**config.mk**
```make
export PLATFORM = ihp-sg13g2
export DESIGN_NAME = uart_tx
export DESIGN_NICKNAME = d
export VERILOG_FILES = /design/src/rtl/uart_pkg.sv /design/src/rtl/uart_baud_gen.sv /design/src/rtl/uart_tx.sv
export SDC_FILE = /design/constraint.sdc
export NUM_CORES = 1
export LEC_CHECK = 0
export BUFFER_PORTS_ARGS = -buffer_cell sg13g2_buf_2
export CELL_PAD_IN_SITES_DETAIL_PLACEMENT = 0
export CELL_PAD_IN_SITES_GLOBAL_PLACEMENT = 1
export CORE_MARGIN = 24
export CORE_UTILIZATION = 43
export CTS_CLUSTER_DIAMETER = 100
export DETAILED_ROUTE_END_ITERATION = 16
export MAX_ROUTING_LAYER = Metal4
export PLACE_DENSITY_LB_ADDON = 0.2
export SLEW_MARGIN = 20
export SYNTH_ARGS = -nofsm -noshare
export SYNTH_HDL_FRONTEND = slang
export SYNTH_HIERARCHICAL = 1
export SYNTH_SLANG_ARGS = --single-unit
export TNS_END_PERCENT = 1
```
**constraint.sdc**
```tcl
create_clock -name pClk -period 1.8 [get_ports pClk]
set_input_delay 0.18 -clock pClk [delete_from_list [all_inputs] [get_ports pClk]]
set_output_delay 0.18 -clock pClk [all_outputs]
set_load 0.03 [all_outputs]
```
**src/rtl/uart_pkg.sv**
```systemverilog
// Shared UART definitions: transmit FSM states, data-length encodings and oversample ratio.
package uart_pkg;

    typedef enum logic [2:0] {
        IDLE   = 3'd0,
        START  = 3'd1,
        DATA   = 3'd2,
        PARITY = 3'd3,
        STOP   = 3'd4
    } uart_tx_state_t;

    localparam logic [1:0] DLS_5 = 2'b00;
    localparam logic [1:0] DLS_6 = 2'b01;
    localparam logic [1:0] DLS_7 = 2'b10;
    localparam logic [1:0] DLS_8 = 2'b11;

    localparam int unsigned UART_OVERSAMPLE = 16;

endpackage

```
**src/rtl/uart_baud_gen.sv**
```systemverilog
// Baud tick generator: one-cycle tick every div+1 clocks; synchronous clear restarts the count.
module uart_baud_gen #(
    parameter int unsigned UBRR_W = 12
) (
    input  logic              pClk,
    input  logic              pReset,
    input  logic              clr,
    input  logic [UBRR_W-1:0] div,
    output logic              tick
);

    logic [UBRR_W-1:0] cnt_q, cnt_d;

    // Compare-and-wrap keeps div = all-ones legal without a wider counter.
    assign tick = !clr && (cnt_q == div);

    always_comb begin
        cnt_d = cnt_q + UBRR_W'(1);
        if (clr || tick) begin
            cnt_d = '0;
        end
    end

    always_ff @(posedge pClk or negedge pReset) begin
        if (!pReset) begin
            cnt_q <= '0;
        end else begin
            cnt_q <= cnt_d;
        end
    end

endmodule

```
**src/rtl/uart_tx.sv**
```systemverilog
// UART serial transmit engine: start, 5-8 data bits LSB first, optional parity, 1-2 stop bits.
// Parity support is compiled in only when UART_TX_PARITY_EN is defined.
module uart_tx
    import uart_pkg::*;
#(
    parameter int unsigned OVERSAMPLE = UART_OVERSAMPLE,
    parameter int unsigned UBRR_W     = 12
) (
    input  logic              pClk,
    input  logic              pReset,
    input  logic              TxStart,
    input  logic [7:0]        TxData,
    input  logic [UBRR_W-1:0] Ubrr,
    input  logic [1:0]        Dls,
    input  logic              StopBits,
    input  logic              Pen,
    input  logic              Eps,
    output logic              TxD,
    output logic              TxBusy,
    output logic              TxDone
);

    localparam int unsigned TickW = $clog2(OVERSAMPLE);

    uart_tx_state_t    state_q, state_d;
    logic [7:0]        shift_q, shift_d;
    logic [2:0]        bit_idx_q, bit_idx_d;
    logic              stop_idx_q, stop_idx_d;
    logic [TickW-1:0]  tick_cnt_q, tick_cnt_d;
    logic [1:0]        dls_q, dls_d;
    logic              stop2_q, stop2_d;
    logic [UBRR_W-1:0] ubrr_q, ubrr_d;
    logic              txd_q, txd_d;
    logic              busy_q, busy_d;
    logic              done_q, done_d;

    logic tick;
    logic bit_end;
    logic last_data;
    logic baud_clr;

`ifdef UART_TX_PARITY_EN
    logic pen_q, pen_d;
    logic eps_q, eps_d;
    logic parity_q, parity_d;
`else
    logic unused_cfg;
    assign unused_cfg = Pen ^ Eps;
`endif

    assign baud_clr  = (state_q == IDLE);
    assign bit_end   = tick && (tick_cnt_q == TickW'(OVERSAMPLE - 1));
    assign last_data = (bit_idx_q == ({1'b0, dls_q} + 3'd4));

    uart_baud_gen #(
        .UBRR_W (UBRR_W)
    ) u_baud_gen (
        .pClk   (pClk),
        .pReset (pReset),
        .clr    (baud_clr),
        .div    (ubrr_q),
        .tick   (tick)
    );

    always_comb begin
        state_d    = state_q;
        shift_d    = shift_q;
        bit_idx_d  = bit_idx_q;
        stop_idx_d = stop_idx_q;
        dls_d      = dls_q;
        stop2_d    = stop2_q;
        ubrr_d     = ubrr_q;
        txd_d      = txd_q;
        busy_d     = busy_q;
        done_d     = 1'b0;
`ifdef UART_TX_PARITY_EN
        pen_d      = pen_q;
        eps_d      = eps_q;
        parity_d   = parity_q;
`endif
        if (state_q == IDLE) begin
            tick_cnt_d = '0;
        end else if (tick) begin
            tick_cnt_d = tick_cnt_q + TickW'(1);
        end else begin
            tick_cnt_d = tick_cnt_q;
        end

        unique case (state_q)
            IDLE: begin
                txd_d  = 1'b1;
                busy_d = 1'b0;
                if (TxStart) begin
                    state_d    = START;
                    shift_d    = TxData;
                    dls_d      = Dls;
                    stop2_d    = StopBits;
                    ubrr_d     = Ubrr;
                    bit_idx_d  = '0;
                    stop_idx_d = 1'b0;
                    txd_d      = 1'b0;
                    busy_d     = 1'b1;
`ifdef UART_TX_PARITY_EN
                    pen_d      = Pen;
                    eps_d      = Eps;
                    parity_d   = 1'b0;
`endif
                end
            end
            START: begin
                if (bit_end) begin
                    state_d = DATA;
                    txd_d   = shift_q[0];
                    shift_d = {1'b0, shift_q[7:1]};
`ifdef UART_TX_PARITY_EN
                    parity_d = parity_q ^ shift_q[0];
`endif
                end
            end
            DATA: begin
                if (bit_end) begin
                    if (last_data) begin
`ifdef UART_TX_PARITY_EN
                        if (pen_q) begin
                            state_d = PARITY;
                            // Even parity sends the XOR; odd sends its inverse.
                            txd_d   = parity_q ^ ~eps_q;
                        end else
`endif
                        begin
                            state_d    = STOP;
                            stop_idx_d = 1'b0;
                            txd_d      = 1'b1;
                        end
                    end else begin
                        bit_idx_d = bit_idx_q + 3'd1;
                        txd_d     = shift_q[0];
                        shift_d   = {1'b0, shift_q[7:1]};
`ifdef UART_TX_PARITY_EN
                        parity_d  = parity_q ^ shift_q[0];
`endif
                    end
                end
            end
`ifdef UART_TX_PARITY_EN
            PARITY: begin
                if (bit_end) begin
                    state_d    = STOP;
                    stop_idx_d = 1'b0;
                    txd_d      = 1'b1;
                end
            end
`endif
            STOP: begin
                if (bit_end) begin
                    if (stop2_q && !stop_idx_q) begin
                        stop_idx_d = 1'b1;
                    end else begin
                        state_d = IDLE;
                        txd_d   = 1'b1;
                        busy_d  = 1'b0;
                        done_d  = 1'b1;
                    end
                end
            end
            default: begin
                state_d = IDLE;
                txd_d   = 1'b1;
                busy_d  = 1'b0;
            end
        endcase
    end

    always_ff @(posedge pClk or negedge pReset) begin
        if (!pReset) begin
            state_q    <= IDLE;
            shift_q    <= '0;
            bit_idx_q  <= '0;
            stop_idx_q <= 1'b0;
            tick_cnt_q <= '0;
            dls_q      <= DLS_5;
            stop2_q    <= 1'b0;
            ubrr_q     <= '0;
            txd_q      <= 1'b1;
            busy_q     <= 1'b0;
            done_q     <= 1'b0;
        end else begin
            state_q    <= state_d;
            shift_q    <= shift_d;
            bit_idx_q  <= bit_idx_d;
            stop_idx_q <= stop_idx_d;
            tick_cnt_q <= tick_cnt_d;
            dls_q      <= dls_d;
            stop2_q    <= stop2_d;
            ubrr_q     <= ubrr_d;
            txd_q      <= txd_d;
            busy_q     <= busy_d;
            done_q     <= done_d;
        end
    end

`ifdef UART_TX_PARITY_EN
    always_ff @(posedge pClk or negedge pReset) begin
        if (!pReset) begin
            pen_q    <= 1'b0;
            eps_q    <= 1'b0;
            parity_q <= 1'b0;
        end else begin
            pen_q    <= pen_d;
            eps_q    <= eps_d;
            parity_q <= parity_d;
        end
    end
`endif

    assign TxD    = txd_q;
    assign TxBusy = busy_q;
    assign TxDone = done_q;

endmodule

```
==> qor.csv, run 1 <==
metric;value;unit
grt.overflow.total;0;
fin_setup_tns;0;ns
dr.pass1.iters;4;
rows;26;
synth_area_leaders;dfrbpq_1 (54%), mux2_1 (12%), xnor2_1 (7.5%);
avgSynthCellArea;20.2;sq um
syn_nets;249;
max-slew-margin-rel;89.5;%
maxCapViolations;0;
worst_pin_slew;0.264;ns
fin_crit;1.70;ns
antennaDiodeCount;0;
rsz0062_at_grt;no;
gp_congestion;0.567;
irDropWorstVdd;5.27;mV
critPathLaunchType;flop;
antenna_found_initial;0;
synth.top_cell.area_share;53.8;%
synth_cells;221;
setup.worst_path.class;reg2reg;
synth_seq_cells;49;
grtUsageTotal;6.26;%
start_util;44.6;%
fin_worst_skew;0.00642;ns
cts.sinks;49;
netlist_area;4460;sq um
wl_per_cell;24.7;microns
die_height;150;microns
via_per_inst;5.93;
hold_class;in2async;
outcome;complete, no violations;
grt_pass1_wl;11100;microns
yosysWarnings;4;
route.detailed.drc;0;
core-area;10000;sq um
ctsLongestPathBuffers;2;
postCtsSetupBuffers;0;
ys_seq_area_share;53.8;%
fin_crit_sh;94.5;%
dp_hpwl;5370;microns
p_leak;338;nW
io_pins;31;
postRouteAntennaNets;0;
drt_iter0_drc;90;
taps;0;
powerDensity;510;nW/um^2
crit_arrival;1.82;ns
final-setup-viol-count;0;
max_freq;0.588;GHz
htree_levels;3;
clockRootBuffer;buf_4;
path_max_fanout;8;
grt_max_degree;9;
syn2layout_area_growth;10.3;%
vias;1661;
cts.reportedPaths.clkPinSlew;0.05;ns
portBuffers;28;
clk_latency;0.23;ns
crit_path_end_kind;flop;
first_global_vias;1868;
die_width;150;microns
final_max_slew_viol_count;0;
required;1.92;ns
synth_largest_area_cell;dfrbpq_1;
numCtsBuffers;9;
drv_fanout;0;
final_nets;303;
hold_ws;0.133;ns
routed_wirelength;6910;microns
cts_tree;done;
die-area;22400;sq um
drive_above_1_share;15.7;%
hold_viol;0;
ys_types;31;
-- registers in the layout (all words and copies together), names as in the netlist --
name and count:
u_baud_gen/cnt_q 12, ubrr_q 12, shift_q 8, tick_cnt_q 4, bit_idx_q 3, state_q 3, dls_q 2, TxBusy 1
TxD 1, TxDone 1, stop2_q 1, stop_idx_q 1
-- stage by stage --
step	instance area, sq um	utilization (%)	instances	total power [mW]	setup slack (ns)
4_1_cts	4920	49.2	280	2.53	0.0522
3_3_place_gp	4750	47.5	264	2.08	0.0674
6_report	4920	49.2	280	2.51	0.0995
3_5_place_dp	4750	47.5	264	2.09	0.0656
5_1_grt	4920	49.2	280	2.62	0.00889
2_1_floorplan	4460	-	221	1.99	0.0261
-- report_power, final --
part           switching, mW  internal, mW
logic                  0.130         0.168
clock network          0.240         0.196
registers              0.101          1.67
-- per-layer routing --
| metal | vias to the layer above | track usage (%) | wire length [microns] |
|---|---|---|---|
| Metal1 | 920 | - | - |
| Metal3 | 8 | 7.58 | 3330 |
| Metal5 | - | - | 0 |
| Metal4 | 0 | 0 | 39 |
| Metal2 | 733 | 10.8 | 3530 |
-- worst paths after layout --
check / startpoint / to / slack [ns] / cells past startpoint
max: u_baud_gen/cnt_q[1]$_DFF_PN0_ / shift_q[6]$_DFFE_PN0P_ / 0.1 / 9
min: pReset / TxBusy$_DFFE_PN0P_ / 0.13 / 1
min reg2reg: stop_idx_q$_DFFE_PN0P_ / stop_idx_q$_DFFE_PN0P_ / 0.31 / 2
max in group asynchronous: pReset / u_baud_gen/cnt_q[6]$_DFF_PN0_ / 1.16 / 3
max reg2reg: u_baud_gen/cnt_q[1]$_DFF_PN0_ / shift_q[6]$_DFFE_PN0P_ / 0.1 / 9
min in group pClk: TxStart / stop_idx_q$_DFFE_PN0P_ / 0.13 / 2
-- layout by cell type (no fill, tap or decap), types with 2 or more instances in the layout --
cell type   n
buf_4      10
o21ai_1     7
and4_1      2
nand3_1    12
a21oi_1     6
dfrbpq_1   48
mux2_1     30
nand2_1    10
nor2_1     13
nor4_1      2
nand2b_1    6
xnor2_1    23
nor3_1     17
nand4_1     4
nor2b_1     3
a22oi_1     3
or2_1       3
xor2_1      6
inv_1      14
buf_2      28
buf_1      23
-- logic make-up (layout without fill, tap and decap cells) --
family                 after synthesis  in the layout  synth area share, %
AO/OA/AOI/OAI                       18             18                 3.99
XOR/XNOR                            29             29                 9.44
buffers and inverters               16             75                 4.11
flip-flops                          49             49                 53.8
multiplexers                        30             30                 12.2
AND/OR/NAND/NOR                     79             79                 16.4
-- cell usage after synthesis (all sizes together) --
master / instances
buf: 9
nor2b: 3
a21o: 1
xnor2: 23
inv: 7
nor3: 18
a22oi: 3
xor2: 6
nand3b: 1
a21oi: 6
nand3: 12
a221oi: 1
dfrbpq: 49
nand2: 11
and2: 1
mux2: 30
or2: 4
o21ai: 7
nor4: 3
nand2b: 6
nand4: 4
and4: 3
nor2: 13
-- worst max-delay path: stages, from the launching register on --
cell and delay (ns):
dfrbpq_1 0.26, xnor2_1 0.12, nand3_1 0.13, nor4_2 0.18, and4_2 0.22, and4_1 0.19, nand2_2 0.09, o21ai_1 0.07
buf_4 0.16, mux2_1 0.16
-- area by class of cell --
| type | count | area (sq um) |
|---|---|---|
| Clock buffer | 9 | 131 |
| Clock inverter | 7 | 38.1 |
| Fill cell | 596 | 5080 |
| Inverter | 7 | 38.1 |
| Multi-Input combinational cell | 156 | 1870 |
| Sequential cell | 49 | 2400 |
| Timing Repair Buffer | 52 | 435 |
-- what timing repair did --
item	4_1_cts	5_1_grt
gates resized for setup	0	1
hold buffers	0	0
endpoints found under the setup margin	0	13
Note: power is estimated with default switching activity, not from simulation.
==> run 2: changes to the inputs <==
--- a/config.mk
+++ b/config.mk
@@ -8,7 +8,7 @@
 export BUFFER_PORTS_ARGS = -buffer_cell sg13g2_buf_2
 export CELL_PAD_IN_SITES_DETAIL_PLACEMENT = 0
 export CELL_PAD_IN_SITES_GLOBAL_PLACEMENT = 1
-export CORE_MARGIN = 24
+export CORE_MARGIN = 22
 export CORE_UTILIZATION = 43
 export CTS_CLUSTER_DIAMETER = 100
 export DETAILED_ROUTE_END_ITERATION = 16
==> qor.csv, run 2 (synthesis results as in run 1) <==
metric;value;unit
worst_pin_slew;0.278;ns
final_common_cell;dfrbpq_1;
crit_chain;xnor2_1 -> nand3_1 -> nor4_2 -> and4_2 -> and4_1 -> nand2_2 -> o21ai_1 -> buf_4 -> mux2_1;
die_width;146;microns
cp.depth;9;
nFillCells;584;
grt_max_degree;9;
power.total;2.52;mW
required;1.92;ns
die_height;146;microns
io_pins;31;
fin_worst_skew;0.00673;ns
utilization;49.6;%
final-setup-viol-count;0;
clockRootBuffer;buf_4;
setup.worst_path.class;reg2reg;
cpMaxStageDelayCell;dfrbpq_1;
die-area;21300;sq um
postCtsSetupBuffers;0;
p_comb_share;12.6;%
drt_iter0_drc;62;
p_seq_share;70.0;%
grt.overflow.total;0;
final_nets;305;
crit_family;simple AND/OR/NAND/NOR gates;
postRouteAntennaNets;0;
r2r_cells;9;
grt_pass1_wl;10900;microns
wl_per_cell;24.2;microns
powerDensity;511;nW/um^2
syn2layout_area_growth;10.7;%
outcome;complete, no violations;
drv_fanout;0;
drive_above_1_share;16.3;%
ff2ff_setup_slack;0.16;ns
cts_tree;done;
path_max_fanout;8;
ctsLongestPathBuffers;2;
rr_startpoint;u_baud_gen/cnt_q[8]$_DFF_PN0_;
irDropWorstVdd;6.13;mV
first_global_vias;1812;
dr.pass1.iters;4;
route.detailed.drc;0;
maxCapViolations;0;
critPathLaunch;u_baud_gen/cnt_q[8]$_DFF_PN0_;
crit_arrival;1.76;ns
antennaDiodeCount;0;
clk_latency;0.24;ns
htree_levels;3;
crit_path_end_kind;flop;
gp_congestion;0.613;
hold_class;in2async;
clkPwrFrac;17.5;%
fin_crit;1.64;ns
rsz0062_at_grt;no;
numCtsBuffers;9;
hold_viol;0;
via_per_inst;5.87;
grtUsageTotal;6.42;%
final_max_slew_viol_count;0;
mostFrequentLayoutCells;dfrbpq_1 (46), mux2_1 (30), buf_2 (28);
multi_input_area;1870;sq um
cts.sinks;49;
r2r-end;shift_q[7]$_DFFE_PN0P_;
internal_power;2.05;mW
vias;1656;
core-area;9950;sq um
worst-path-buf-inv;1;
fin_crit_sh;91.2;%
max_freq;0.609;GHz
switching_share;18.8;%
fin_area;4940;sq um
fin_setup_tns;0;ns
switchingPower;0.474;mW
taps;0;
critPathLaunchType;flop;
post_dp_cell_area;4760;sq um
routed_wirelength;6830;microns
dp_hpwl;5190;microns
start_util;44.8;%
portBuffers;28;
crit_path_end;shift_q[7]$_DFFE_PN0P_;
slowest_delay;0.23;ns
largestRegisters;u_baud_gen/cnt_q x12, ubrr_q x12, shift_q x8;
antenna_found_initial;0;
max-slew-margin-rel;88.9;%
rows;26;
p_leak;335;nW
register_area;2410;sq um
cts.reportedPaths.clkPinSlew;0.05;ns
-- run 2: changes by cell type in the layout (fill, tap and decap cells not counted) --
cell / previous run / this run
buf_1: 23 / 25
dfrbpq_1: 48 / 46
dfrbpq_2: 1 / 3
-- run 2: final cells by class --
class                           count  share of cell area [%]
Clock buffer                        9                    2.65
Clock inverter                      7                   0.772
Multi-Input combinational cell    156                    38.0
Inverter                            7                   0.772
Timing Repair Buffer               54                    9.11
Sequential cell                    49                    48.7
-- run 2: what timing repair did --
action | in CTS | in global routing
hold buffers | 0 | 0
resized for setup | 0 | 3
setup endpoints to repair | 0 | 11
-- run 2: power by group through the flow --
stage               clock [mW]  combinational [mW]  sequential (mW)
floorplan                    0               0.213             1.78
global placement             0               0.317             1.78
detailed placement           0               0.318             1.78
CTS                      0.452               0.322             1.76
global route             0.493               0.351             1.78
finish                   0.440               0.317             1.76
-- run 2: stage by stage --
stage          hold slack (ns)  setup WS (ns)  cells
2_1_floorplan            0.261         0.0261    221
3_3_place_gp             0.304         0.0900    266
3_5_place_dp             0.309         0.0566    266
4_1_cts                  0.122         0.0411    282
5_1_grt                  0.105        0.00977    282
6_report                 0.126          0.159    282
-- run 2: worst min path at each step --
stage                                       from                endpoint  cells after the start
after floorplan                          TxStart  stop_idx_q$_DFFE_PN0P_                      1
after global placement    stop_idx_q$_DFFE_PN0P_  stop_idx_q$_DFFE_PN0P_                      2
after detailed placement  stop_idx_q$_DFFE_PN0P_  stop_idx_q$_DFFE_PN0P_                      2
after CTS                                 pReset         TxD$_DFFE_PN1P_                      1
after global routing                      pReset         TxD$_DFFE_PN1P_                      1
final                                     pReset         TxD$_DFFE_PN1P_                      1
-- run 2: per-layer routing --
metal   vias to the layer above  wire, microns  global-route usage, %
Metal1                      920              -                      -
Metal2                      727           3480                   11.4
Metal3                        9           3280                   7.50
Metal4                        0             68                      0
Metal5                        -              0                      -
==> run 3: changes to the inputs <==
--- a/config.mk
+++ b/config.mk
@@ -5,11 +5,12 @@
 export SDC_FILE = /design/constraint.sdc
 export NUM_CORES = 1
 export LEC_CHECK = 0
+export ABC_AREA = 1
 export BUFFER_PORTS_ARGS = -buffer_cell sg13g2_buf_2
 export CELL_PAD_IN_SITES_DETAIL_PLACEMENT = 0
 export CELL_PAD_IN_SITES_GLOBAL_PLACEMENT = 1
 export CORE_MARGIN = 22
-export CORE_UTILIZATION = 43
+export CORE_UTILIZATION = 42
 export CTS_CLUSTER_DIAMETER = 100
 export DETAILED_ROUTE_END_ITERATION = 16
 export MAX_ROUTING_LAYER = Metal4
==> qor.csv, run 3 <==
metric;value;unit
fin_crit_sh;91.3;%
drv_fanout;0;
die_width;148;microns
portBuffers;28;
crit_arrival;1.77;ns
ys.flop_type;dfrbpq_1;
yosysMostFrequentCell;nand2_1;
final_nets;372;
gr-max-usage-layer;Metal2;
register_area;2400;sq um
taps;0;
setup.worst_path.class;reg2reg;
crit_path_end_kind;flop;
fin_crit;1.64;ns
hold_class;in2reg;
metal2_usage;12.5;%
route.detailed.drc;0;
cts.reportedPaths.clkPinSlew;0.05;ns
synth_seq_cells;49;
clk_latency;0.24;ns
worst_pin_slew;0.394;ns
ys_seq_area_share;53.1;%
ctsLongestPathBuffers;2;
start_util;42.9;%
multi_input_area;1890;sq um
dp_hpwl;5700;microns
final_max_slew_viol_count;0;
synth_area_leaders;dfrbpq_1 (53%), nand2_1 (9.3%), mux2_1 (6.0%);
vias;1893;
max-slew-margin-rel;84.3;%
fin_worst_skew;0.00770;ns
powerDensity;458;nW/um^2
syn2layout_area_growth;14.4;%
gp_congestion;0.580;
yosysWarnings;4;
final_common_cell;nand2_1;
critPathLaunchType;flop;
outcome;complete, no violations;
die-area;21800;sq um
drt_iter0_drc;84;
via_per_inst;5.42;
avgSynthCellArea;16.4;sq um
rows;27;
grt_max_degree;9;
netlist_area;4520;sq um
hold_viol;0;
synth_largest_area_cell;dfrbpq_1;
nFillCells;644;
syn_nets;304;
drive_above_1_share;18.3;%
cts_hold_buf;0;
max_freq;0.609;GHz
mostFrequentLayoutCells;nand2_1 (56), dfrbpq_1 (49), inv_1 (38);
grt_pass1_wl;11800;microns
htree_levels;3;
ys_types;27;
use_metal3;7.47;%
irDropWorstVdd;3.83;mV
io_pins;31;
grt.metal4_usage;0;%
cts.sinks;49;
synth.top_cell.area_share;53.1;%
path_max_fanout;8;
synth_cells;276;
p_leak;353;nW
maxCapViolations;0;
routed_wirelength;7290;microns
die_height;148;microns
clockRootBuffer;buf_4;
final-setup-viol-count;0;
fin_setup_tns;0;ns
core-area;10500;sq um
cts_tree;done;
grt.overflow.total;0;
power.total;2.37;mW
postRouteAntennaNets;0;
largestRegisters;u_baud_gen/cnt_q x12, ubrr_q x12, shift_q x8;
antenna_found_initial;0;
grtUsageTotal;6.75;%
wl_per_cell;20.9;microns
dr.pass1.iters;4;
numCtsBuffers;9;
antennaDiodeCount;0;
first_global_vias;1992;
required;1.92;ns
synth_common_cells;nand2_1 (58), dfrbpq_1 (49), inv_1 (31), nor2_1 (22), nand3_1 (18);
## run 3: stage by stage
step	instances	hold WS [ns]	area, sq um	util (%)	worst slack [ns]
CTS	348	0.120	5130	48.7	0.0848
detailed placement	332	0.279	4960	47.1	0.105
global route	349	0.101	5170	49.1	-0.0129
finish	349	0.131	5170	49.1	0.157
global placement	332	0.274	4960	47.1	0.136
floorplan	276	0.264	4520	-	0.0174
## run 3: timing repair
action | 4_1_cts | 5_1_grt
setup endpoints to repair | 0 | 11
resized for setup | 0 | 9
setup buffers | 0 | 1
## run 3: layout make-up
cell class / instances / share of cell area (%)
sequential: 49 / 46.4
clock buffer: 9 / 2.53
inverter: 33 / 3.54
timing repair buffer: 62 / 10.2
clock inverter: 7 / 0.737
multi-input combinational: 189 / 36.6
## run 3: cell families (layout without fill, tap and decap cells)
family | count (synthesis) | after routing | synth area share (%)
xor gates and xnor gates | 14 | 14 | 4.49
and+or+nand+nor | 140 | 140 | 26.7
DFF | 49 | 49 | 53.1
AOI/OAI and AO/OA | 20 | 20 | 4.09
buffers and inverters | 38 | 111 | 5.62
muxes | 15 | 15 | 6.02
## run 3: worst paths after layout
| path | from | end | slack (ns) | cells after the start |
|---|---|---|---|---|
| setup / recovery | state_q[0]$_DFFE_PN0P_ | shift_q[7]$_DFFE_PN0P_ | 0.16 | 14 |
| min in group asynchronous | pReset | stop_idx_q$_DFFE_PN0P_ | 0.14 | 1 |
| hold / removal | Ubrr[10] | ubrr_q[10]$_DFFE_PN0P_ | 0.13 | 2 |
| max in group asynchronous | pReset | u_baud_gen/cnt_q[8]$_DFF_PN0_ | 1.17 | 3 |
| hold reg to reg | shift_q[1]$_DFFE_PN0P_ | shift_q[1]$_DFFE_PN0P_ | 0.29 | 2 |
| setup reg to reg | state_q[0]$_DFFE_PN0P_ | shift_q[7]$_DFFE_PN0P_ | 0.16 | 14 |
## run 3: where the power goes
part           internal [mW]  switching, mW
Clock                  0.196          0.246
Sequential              1.61         0.0602
Combinational          0.129          0.130
## run 3: layer usage
metal / wire length, microns / up-vias
Metal2: 4030 / 799
Metal5: 0 / -
Metal3: 3140 / 18
Metal1: - / 1076
Metal4: 114 / 0
## run 3: critical path, cell delays in order (launching register included)
cell	delay, ns
dfrbpq_1	0.21
nor2_2	0.06
nand2_1	0.06
inv_1	0.06
inv_1	0.04
nand4_1	0.13
nor4_2	0.21
nand3_1	0.13
nor2b_2	0.08
nand2_2	0.08
nand2_1	0.08
nor2b_2	0.14
buf_4	0.13
nand3_1	0.08
nand2_1	0.05
